### config.mk
export PLATFORM = ihp-sg13g2
export DESIGN_NAME = rf_writeback_scheduler
export DESIGN_NICKNAME = d
export VERILOG_FILES = /design/src/rtl/rf_pkg.sv /design/src/rtl/rr_arbiter.sv /design/src/rtl/rf_writeback_scheduler.sv
export SDC_FILE = /design/constraint.sdc
export NUM_CORES = 1
export LEC_CHECK = 0
export ABC_AREA = 1
export CAP_MARGIN = 20
export CORE_MARGIN = 22
export CORE_UTILIZATION = 38
export DETAILED_ROUTE_END_ITERATION = 16
export DONT_BUFFER_PORTS = 1
export PLACE_DENSITY = 0.62
export SETUP_SLACK_MARGIN = 0.3
export SLEW_MARGIN = 20
export SYNTH_ARGS = -nofsm -noshare
export SYNTH_HDL_FRONTEND = slang
export SYNTH_SLANG_ARGS = --single-unit
### constraint.sdc
create_clock -name clk -period 1.2 [get_ports clk]
set_input_delay 0.12 -clock clk [delete_from_list [all_inputs] [get_ports clk]]
set_output_delay 0.12 -clock clk [all_outputs]
set_load 0.05 [all_outputs]
### src/rtl/rf_pkg.sv
// rf_pkg: shared register-file constants and types for the writeback path.
//   XLEN      register data width
//   KEY_W     register index width
//   NUM_REGS  architectural register count (scoreboard width)
//   X0        index of the hardwired-zero register
//   wb_req_t  one writeback request {valid, key, value}
package rf_pkg;

   localparam int unsigned XLEN     = 32;
   localparam int unsigned KEY_W    = 5;
   localparam int unsigned NUM_REGS = 32;
   localparam logic [KEY_W-1:0] X0  = '0;

   typedef struct packed {
      logic             valid;
      logic [KEY_W-1:0] key;
      logic [XLEN-1:0]  value;
   } wb_req_t;

endpackage

### src/rtl/rr_arbiter.sv
// rr_arbiter: combinational round-robin arbiter.
//   req        in   N        request vector
//   ptr        in   IdxW     index granted most recently; search starts at ptr+1
//   grant      out  N        one-hot grant (all zero when no request)
//   grant_idx  out  IdxW     index of the granted requester (0 when no grant)
module rr_arbiter #(
   parameter int unsigned N    = 2,
   parameter int unsigned IdxW = (N > 1) ? $clog2(N) : 1
) (
   input  logic [N-1:0]    req,
   input  logic [IdxW-1:0] ptr,
   output logic [N-1:0]    grant,
   output logic [IdxW-1:0] grant_idx
);

   always_comb begin
      int unsigned idx;
      logic        found;
      grant     = '0;
      grant_idx = '0;
      found     = 1'b0;
      idx       = 0;
      // Visit ptr+1, ptr+2, ..., ptr (wrapping); first active request wins.
      for (int unsigned off = 1; off <= N; off++) begin
         idx = (int'(ptr) + off) % N;
         if (!found && req[idx]) begin
            found      = 1'b1;
            grant[idx] = 1'b1;
            grant_idx  = IdxW'(idx);
         end
      end
   end

endmodule

### src/rtl/rf_writeback_scheduler.sv
// rf_writeback_scheduler: shares the register file write port (portD) between NUM_REQ
// writeback requesters with round-robin valid/ready arbitration, and keeps a busy
// scoreboard that flags RAW/WAW hazards to the issue stage.
//   clk, reset                  clock, synchronous active-low reset
//   req_valid/key/value         per-requester writeback (flattened slices)
//   req_ready                   one-hot grant, transfer on valid & ready
//   rf_portD_enable/key/value   registered write port to the register file
//   rsv_valid, rsv_key          issue stage reserves a destination
//   chk_key1, chk_key2          source registers of the instruction at issue
//   hazard                      combinational stall request
//   busy_mask                   registered scoreboard, bit k = x_k pending
module rf_writeback_scheduler #(
   parameter int unsigned NUM_REQ = 2,
   parameter int unsigned XLEN    = rf_pkg::XLEN,
   parameter int unsigned KEY_W   = rf_pkg::KEY_W
) (
   input  logic                     clk,
   input  logic                     reset,
   input  logic [NUM_REQ-1:0]       req_valid,
   input  logic [NUM_REQ*KEY_W-1:0] req_key,
   input  logic [NUM_REQ*XLEN-1:0]  req_value,
   output logic [NUM_REQ-1:0]       req_ready,
   output logic                     rf_portD_enable,
   output logic [KEY_W-1:0]         rf_portD_key,
   output logic [XLEN-1:0]          rf_portD_value,
   input  logic                     rsv_valid,
   input  logic [KEY_W-1:0]         rsv_key,
   input  logic [KEY_W-1:0]         chk_key1,
   input  logic [KEY_W-1:0]         chk_key2,
   output logic                     hazard,
   output logic [31:0]              busy_mask
);

   import rf_pkg::*;

   localparam int unsigned IdxW = (NUM_REQ > 1) ? $clog2(NUM_REQ) : 1;

   logic [IdxW-1:0]     ptr_q, ptr_d;
   logic [NUM_REQ-1:0]  arb_grant;
   logic [IdxW-1:0]     arb_idx;
   logic                any_grant;
   logic [KEY_W-1:0]    win_key;
   logic [XLEN-1:0]     win_value;
   logic                en_q, en_d;
   logic [KEY_W-1:0]    key_q, key_d;
   logic [XLEN-1:0]     value_q, value_d;
   logic [NUM_REGS-1:0] busy_q, busy_d;

   rr_arbiter #(
      .N    (NUM_REQ),
      .IdxW (IdxW)
   ) u_arb (
      .req       (req_valid),
      .ptr       (ptr_q),
      .grant     (arb_grant),
      .grant_idx (arb_idx)
   );

   // No handshake may complete while reset is held.
   assign req_ready = reset ? arb_grant : '0;
   assign any_grant = |req_ready;

   always_comb begin
      win_key   = '0;
      win_value = '0;
      for (int unsigned i = 0; i < NUM_REQ; i++) begin
         if (req_ready[i]) begin
            win_key   = req_key[i*KEY_W +: KEY_W];
            win_value = req_value[i*XLEN +: XLEN];
         end
      end
   end

   always_comb begin
      ptr_d   = ptr_q;
      en_d    = 1'b0;
      key_d   = key_q;
      value_d = value_q;
      busy_d  = busy_q;
      if (any_grant) begin
         ptr_d = arb_idx;
         // x0 writes complete the handshake but never reach the register file.
         if (win_key != X0) begin
            en_d    = 1'b1;
            key_d   = win_key;
            value_d = win_value;
            busy_d[win_key] = 1'b0;
         end
      end
      // Applied after the clear so a same-cycle reserve keeps the new producer pending.
      if (rsv_valid && rsv_key != X0) begin
         busy_d[rsv_key] = 1'b1;
      end
      busy_d[0] = 1'b0;
   end

   always_ff @(posedge clk) begin
      if (!reset) begin
         ptr_q   <= IdxW'(NUM_REQ - 1);
         en_q    <= 1'b0;
         key_q   <= '0;
         value_q <= '0;
         busy_q  <= '0;
      end else begin
         ptr_q   <= ptr_d;
         en_q    <= en_d;
         key_q   <= key_d;
         value_q <= value_d;
         busy_q  <= busy_d;
      end
   end

   assign rf_portD_enable = en_q;
   assign rf_portD_key    = key_q;
   assign rf_portD_value  = value_q;
   assign busy_mask       = busy_q;

   // busy_q[0] is held at zero, so the x0 terms need no extra qualification.
   assign hazard = busy_q[chk_key1] | busy_q[chk_key2] | (rsv_valid & busy_q[rsv_key]);

   // Issue stage must not reserve a destination that already has a producer outstanding.
   a_rsv_not_busy : assert property (@(posedge clk) disable iff (!reset)
      !(rsv_valid && rsv_key != X0 && busy_q[rsv_key]));

   // A pending request must stay valid and stable until it is granted.
   for (genvar i = 0; i < NUM_REQ; i++) begin : g_hold
      a_req_hold : assert property (@(posedge clk) disable iff (!reset)
         (req_valid[i] && !req_ready[i]) |=>
            (req_valid[i] && $stable(req_key[i*KEY_W +: KEY_W])
                          && $stable(req_value[i*XLEN +: XLEN])));
   end

endmodule

==> flow_summary.toml, run 1 <==
[power_and_ir_drop]
power.total_w = 0.00770
ir_drop_v = 0.0217
power.density_nw_per_um2 = 677
leakage_nw = 676

[floorplanning]
die_h_um = 190
initial_core_util_pct = 38.8
ios = 167
fp.dieArea_um2 = 36100
n_tap_cell = 0
die_w_um = 190
rows = 38
fp.coreArea_um2 = 20900

[sta]
worst_pin_slew_ns = 0.291
fin_setup_tns_ns = -5.18
slew_violations = 0
max_freq_mhz = 729
finalSetupViolations = 67
fanout_violations = 1
clock_skew_ns = 0.00417
rsz0062_at_grt = "true"
whs_ns = 0.0229
period_share_pct = 114
slew_headroom_pct = 88.4
fin_crit_ns = 1.37
hold_viol = 0
fin_ws_ns = -0.172

[cts]
clock_path_buffers = 2
cts_sinks = 70
h-tree-depth = 4
clkTransAtPathRegs_ns = 0.03
insertion_delay_ns = 0.29
clockRootBuffer = "buf_8"
cts_tree = "built"
cts-buffers-inserted = 17

[logic_synthesis]
synthCells = 630
ys_seq_elements = 70
syn-cell-area_um2 = 8100
synth_cell_types = 21
ys_seq_area_share_pct = 42.4
yosysWarnings = 1
synth.avg_cell_area_um2 = 12.9

[routing]
wirelength_um = 23900
first_iter_violations = 322
drc = 0
dr.pass1.iters = 4
wl_per_cell_um = 28.2
routed_via_density = 5.86
ant_nets = 0
vias = 4970

[global_routing]
grt_pass1_wl_um = 34700
track_usage_pct = 8.68
grt_max_degree = 33
antenna_found_initial = 0
grt_overflow = 0
grt_pass1_vias = 4704

[worst_setup_path]
end_kind = "flip-flop"
cp_max_fo = 5
arrival_ns = 1.54
cp-start-kind = "flip-flop"
r2r-end = "rf_portD_value[1]"
r2r-start = "ptr_q"
r2r_slack_ns = -0.17
crit_end = "rf_portD_value[1]"
r2r_cells = 13
crit_start = "ptr_q"
critPathKind = "reg -> reg"
required_ns = 1.37

[outcome]
status = "complete, but fails checks"
violations = "fanout limit, setup timing"

[run]
cap_violations = 0

[final_layout]
mostFrequentLayoutCells = "nand2_1, buf_1, tiehi, o21ai_1, nand3_1"
final_common_cell = "nand2_1"
diodes = 0
nNetsFinal = 929
stdcell_count = 848
area_growth_syn_to_layout_pct = 40.4
drive_gt1_share_pct = 22.3

[place]
gp_congestion = 0.588
post-place-ws_ns = -0.0759
place_inst = 779
dp.final_hpwl_um = 18800
io_buffer_count = 0

[hold_path]
hold_path.class = "in -> reg"
state kept, by name (all words and copies together), names as in the netlist:
signal / flops
rf_portD_value: 32
busy_mask: 31
rf_portD_key: 5
ptr_q: 1
rf_portD_enable: 1
worst max-delay path, stage by stage (launching register included):
cell      delay [ns]
dfrbpq_2        0.19
nor2_2          0.06
nor2_2          0.06
buf_8           0.08
nand2_2         0.03
o21ai_1         0.09
nor2_2          0.10
nand2_2         0.09
inv_4           0.04
nand2_2         0.10
buf_8           0.13
buf_16          0.08
o21ai_1         0.13
nor2b_1         0.07
worst min path at each step:
stage            startpoint                 end  slack [ns]  cells past startpoint
3_5_place_dp          reset  rf_portD_value[24]        0.23                      2
5_1_grt          rsv_key[2]        busy_mask[1]        0.02                      3
6_report         rsv_key[2]        busy_mask[3]        0.02                      3
2_1_floorplan  req_valid[1]               ptr_q        0.26                      2
3_3_place_gp          reset  rf_portD_value[28]        0.23                      2
4_1_cts          rsv_key[2]        busy_mask[1]       0.003                      3
kinds of logic (layout without fill, tap and decap cells):
family	after synthesis	count (layout)	synth area share (%)
AOI/OAI and AO/OA	146	146	17.1
buffers and inverters	87	236	8.31
DFF	70	70	42.4
other	2	71	0.179
and+or+nand+nor	325	325	32.0
repair_timing:
| item | 4_1_cts | 5_1_grt |
|---|---|---|
| endpoints found under the hold margin | 34 | 0 |
| endpoints found under the setup margin | 77 | 81 |
| hold buffers | 3 | 0 |
| gates resized for setup | 114 | 33 |
| pin swaps | 38 | 35 |
| setup buffers | 22 | 7 |
power by group:
group,internal [W],total (W),switching [W]
Combinational,0.000601,0.00111,0.000511
Sequential,0.00336,0.00367,0.000310
Clock,0.00206,0.00291,0.000850
layer usage:
metal   vias up  track usage (%)  wire length (µm)
Metal3      202             12.8              9870
Metal4        2            0.349              1330
Metal5        -                0                 3
Metal2     2264             22.7             12700
Metal1     2502                -                 -
stage by stage:
stage | util (%) | instance area [µm²]
2_1_floorplan | - | 8730
3_3_place_gp | 44.8 | 9360
3_5_place_dp | 44.8 | 9360
4_1_cts | 52.9 | 11100
5_1_grt | 54.4 | 11400
6_report | 54.4 | 11400
Yosys cell counts (all sizes together):
library cell | number | area, µm²
nand3 | 65 | 590
buf | 32 | 367
nor3 | 9 | 81.6
inv | 55 | 307
tiehi | 1 | 7.26
tielo | 1 | 7.26
nor2b | 34 | 308
a21oi | 45 | 408
nand2 | 159 | 1170
nor2 | 53 | 396
o21ai | 67 | 608
a22oi | 34 | 369
nand2b | 5 | 50.8
dfrbpq | 70 | 3430
final cells by class:
type / instances / area (µm²)
Tie cell: 71 / 515
Clock inverter: 10 / 54.4
Multi-Input combinational cell: 471 / 4110
Timing Repair Buffer: 149 / 2040
Inverter: 55 / 383
Clock buffer: 22 / 786
Sequential cell: 70 / 3480
Fill cell: 1193 / 9520
Power figures use the tool's default switching activity.
==> run 2, diff against run 1 <==
PLACE_DENSITY = 0.6   (was 0.62)
SYNTH_HIERARCHICAL = 1   (was default)
clock period = 1.4 ns   (was 1.2 ns; I/O delays follow)
==> run 2 against run 1 <==
The flow still finishes with violations (fanout limit, setup timing). Setup slack improved by 0.15 ns. Critical path depth is 2 lower. Sequential power fell by 13%. Largest cell class unchanged.
==> flow_summary.toml, run 2 <==
[global_routing]
antenna_found_initial = 0
track_usage_pct = 8.75
grt_overflow = 0
grt_max_degree = 34
grt_pass1_vias = 4722
grt_pass1_wl_um = 34500

[sta]
finalSetupViolations = 1
fin_crit_ns = 1.42
fin_ws_ns = -0.0192
fanout_violations = 1
hold_viol = 0
rsz0062_at_grt = "true"
worst_pin_slew_ns = 0.372
period_share_pct = 101
clock_skew_ns = 0.00927
slew_violations = 0
max_freq_mhz = 705
slew_headroom_pct = 85.2

[cts]
insertion_delay_ns = 0.30
clockRootBuffer = "buf_8"
clock_path_buffers = 2
h-tree-depth = 4
clkTransAtPathRegs_ns = 0.03
cts-buffers-inserted = 17
cts_sinks = 70
cts_tree = "built"

[floorplanning]
ios = 167
fp.coreArea_um2 = 20800
initial_core_util_pct = 38.5
fp.dieArea_um2 = 35700
n_tap_cell = 0
rows = 38
die_w_um = 189
die_h_um = 189

[logic_synthesis]
synth_area_leaders = "dfrbpq_1, nand2_1, a21oi_1"
ys_seq_area_share_pct = 43.0
synth_flop_cell = "dfrbpq_1"
synth_top_area_share_pct = 43.0
synth.avg_cell_area_um2 = 13.0
yosysWarnings = 4
synthTopCellsByCount = "nand2_1, a21oi_1, dfrbpq_1, o21ai_1, nand3_1"
syn-cell-area_um2 = 7990
synth_top_cell_by_area = "dfrbpq_1"
ys_seq_elements = 70
synthCells = 614
yosysMostFrequentCell = "nand2_1"
synth_cell_types = 27

[worst_setup_path]
cp_cell_sequence = "a21oi_2, nor2_2, buf_2, a22oi_1, inv_2, nor3_2, nand2_2, buf_8, buf_16, o21ai_1, a21oi_1"
required_ns = 1.57
cp-start-kind = "flip-flop"
end_kind = "flip-flop"
critical_path.top_delay_family = "compound AO/OA/AOI/OAI gates"
critPathKind = "reg -> reg"
arrival_ns = 1.59
slowest_delay_ns = 0.20
cpMaxStageDelayCell = "dfrbpq_2"
path_buf_inv = 4
cp_max_fo = 7

[final_layout]
area_growth_syn_to_layout_pct = 41.7
stdcell_area_um2 = 11300
stdcell_count = 844
diodes = 0
largest_reg_flops = 32
nNetsFinal = 930
mostFrequentLayoutCells = "nand2_1, buf_1, tiehi, a21oi_1, o21ai_1"
drive_gt1_share_pct = 15.4
fillerInstances = 1175
final_common_cell = "nand2_1"

[routing]
vias = 4983
routed_via_density = 5.90
ant_nets = 0
wl_per_cell_um = 28.6
dr.pass1.iters = 4
wirelength_um = 24100
first_iter_violations = 257
drc = 0

[place]
io_buffer_count = 0
post-place-ws_ns = 0.0217
place_inst = 730
gp_congestion = 0.612
placed_area_um2 = 8930
dp.final_hpwl_um = 18100

[hold_path]
hold_path.class = "in -> reg"

[outcome]
violations = "fanout limit, setup timing"
status = "complete, but fails checks"

[power_and_ir_drop]
leakage_nw = 671
ir_drop_v = 0.00809
power.density_nw_per_um2 = 572

[run]
cap_violations = 0
run 2: cell types whose count changed in the layout (fill, tap and decap cells not counted), sizes merged, moves of 2 or more:
cell         previous run  this run
buf                   168       150
dlygate4sd3             3        40
a21oi                  45        78
nand2                 159       138
nor2                   53        41
nand2b                  5         3
nand3                  65        55
nor2b                  34        10
nand4                   0         5
inv                    65        67
o21ai                  67        69
run 2: cells by family (layout without fill, tap and decap cells):
logic type,Yosys count,after routing,share of synthesized area [%]
flops,70,70,43.0
simple gates,264,264,26.5
other cells,2,71,0.182
compound gates,182,182,21.6
buf+inv,96,257,8.75
run 2: path summary, 6_finish.rpt:
path | cells past startpoint | from | end | slack, ns
worst max-delay path | 11 | ptr_q | rf_portD_value[29] | -0.02
worst min-delay path | 2 | req_value[11] | rf_portD_value[11] | 0.009
worst min register to register | 2 | busy_mask[20] | busy_mask[20] | 0.33
worst max register to register | 11 | ptr_q | rf_portD_value[29] | -0.02
run 2: through the flow:
stage                     setup TNS (ns)  hold slack [ns]  power [W]  util [%]
after global routing               -2.79          0.00333    0.00667      54.5
after floorplan                        0            0.287    0.00358         -
after detailed placement               0            0.250    0.00373      43.0
after CTS                              0       0.00000708    0.00645      52.9
after global placement                 0            0.246    0.00372      43.0
final                            -0.0192          0.00896    0.00648      54.5
run 2: cell type report:
class / instances / area [µm²] / area share (%)
tie cells: 71 / 515 / 4.55
inverters: 57 / 379 / 3.35
clock inverters: 10 / 54.4 / 0.481
flip-flops and latches: 70 / 3470 / 30.7
multi-input cells: 446 / 3920 / 34.7
clock buffers: 17 / 749 / 6.62
repair buffers: 173 / 2220 / 19.6
run 2: power breakdown:
group          total, W  internal [W]  switching (W)
registers       0.00319       0.00290       0.000291
clock network   0.00245       0.00173       0.000719
logic          0.000839      0.000425       0.000413
run 2: timing repair:
item,in CTS,in global routing
pin swaps,23,23
endpoints found under the hold margin,35,3
gates resized for setup,72,24
endpoints found under the setup margin,70,72
hold buffers,35,5
setup buffers,31,10
run 2: layer usage:
layer   wire (µm)  global-route usage (%)  up-vias
Metal1          -                       -     2509
Metal3      10800                    14.3      183
Metal2      12000                    21.5     2286
Metal5         38                       0        -
Metal4       1180                       0        5
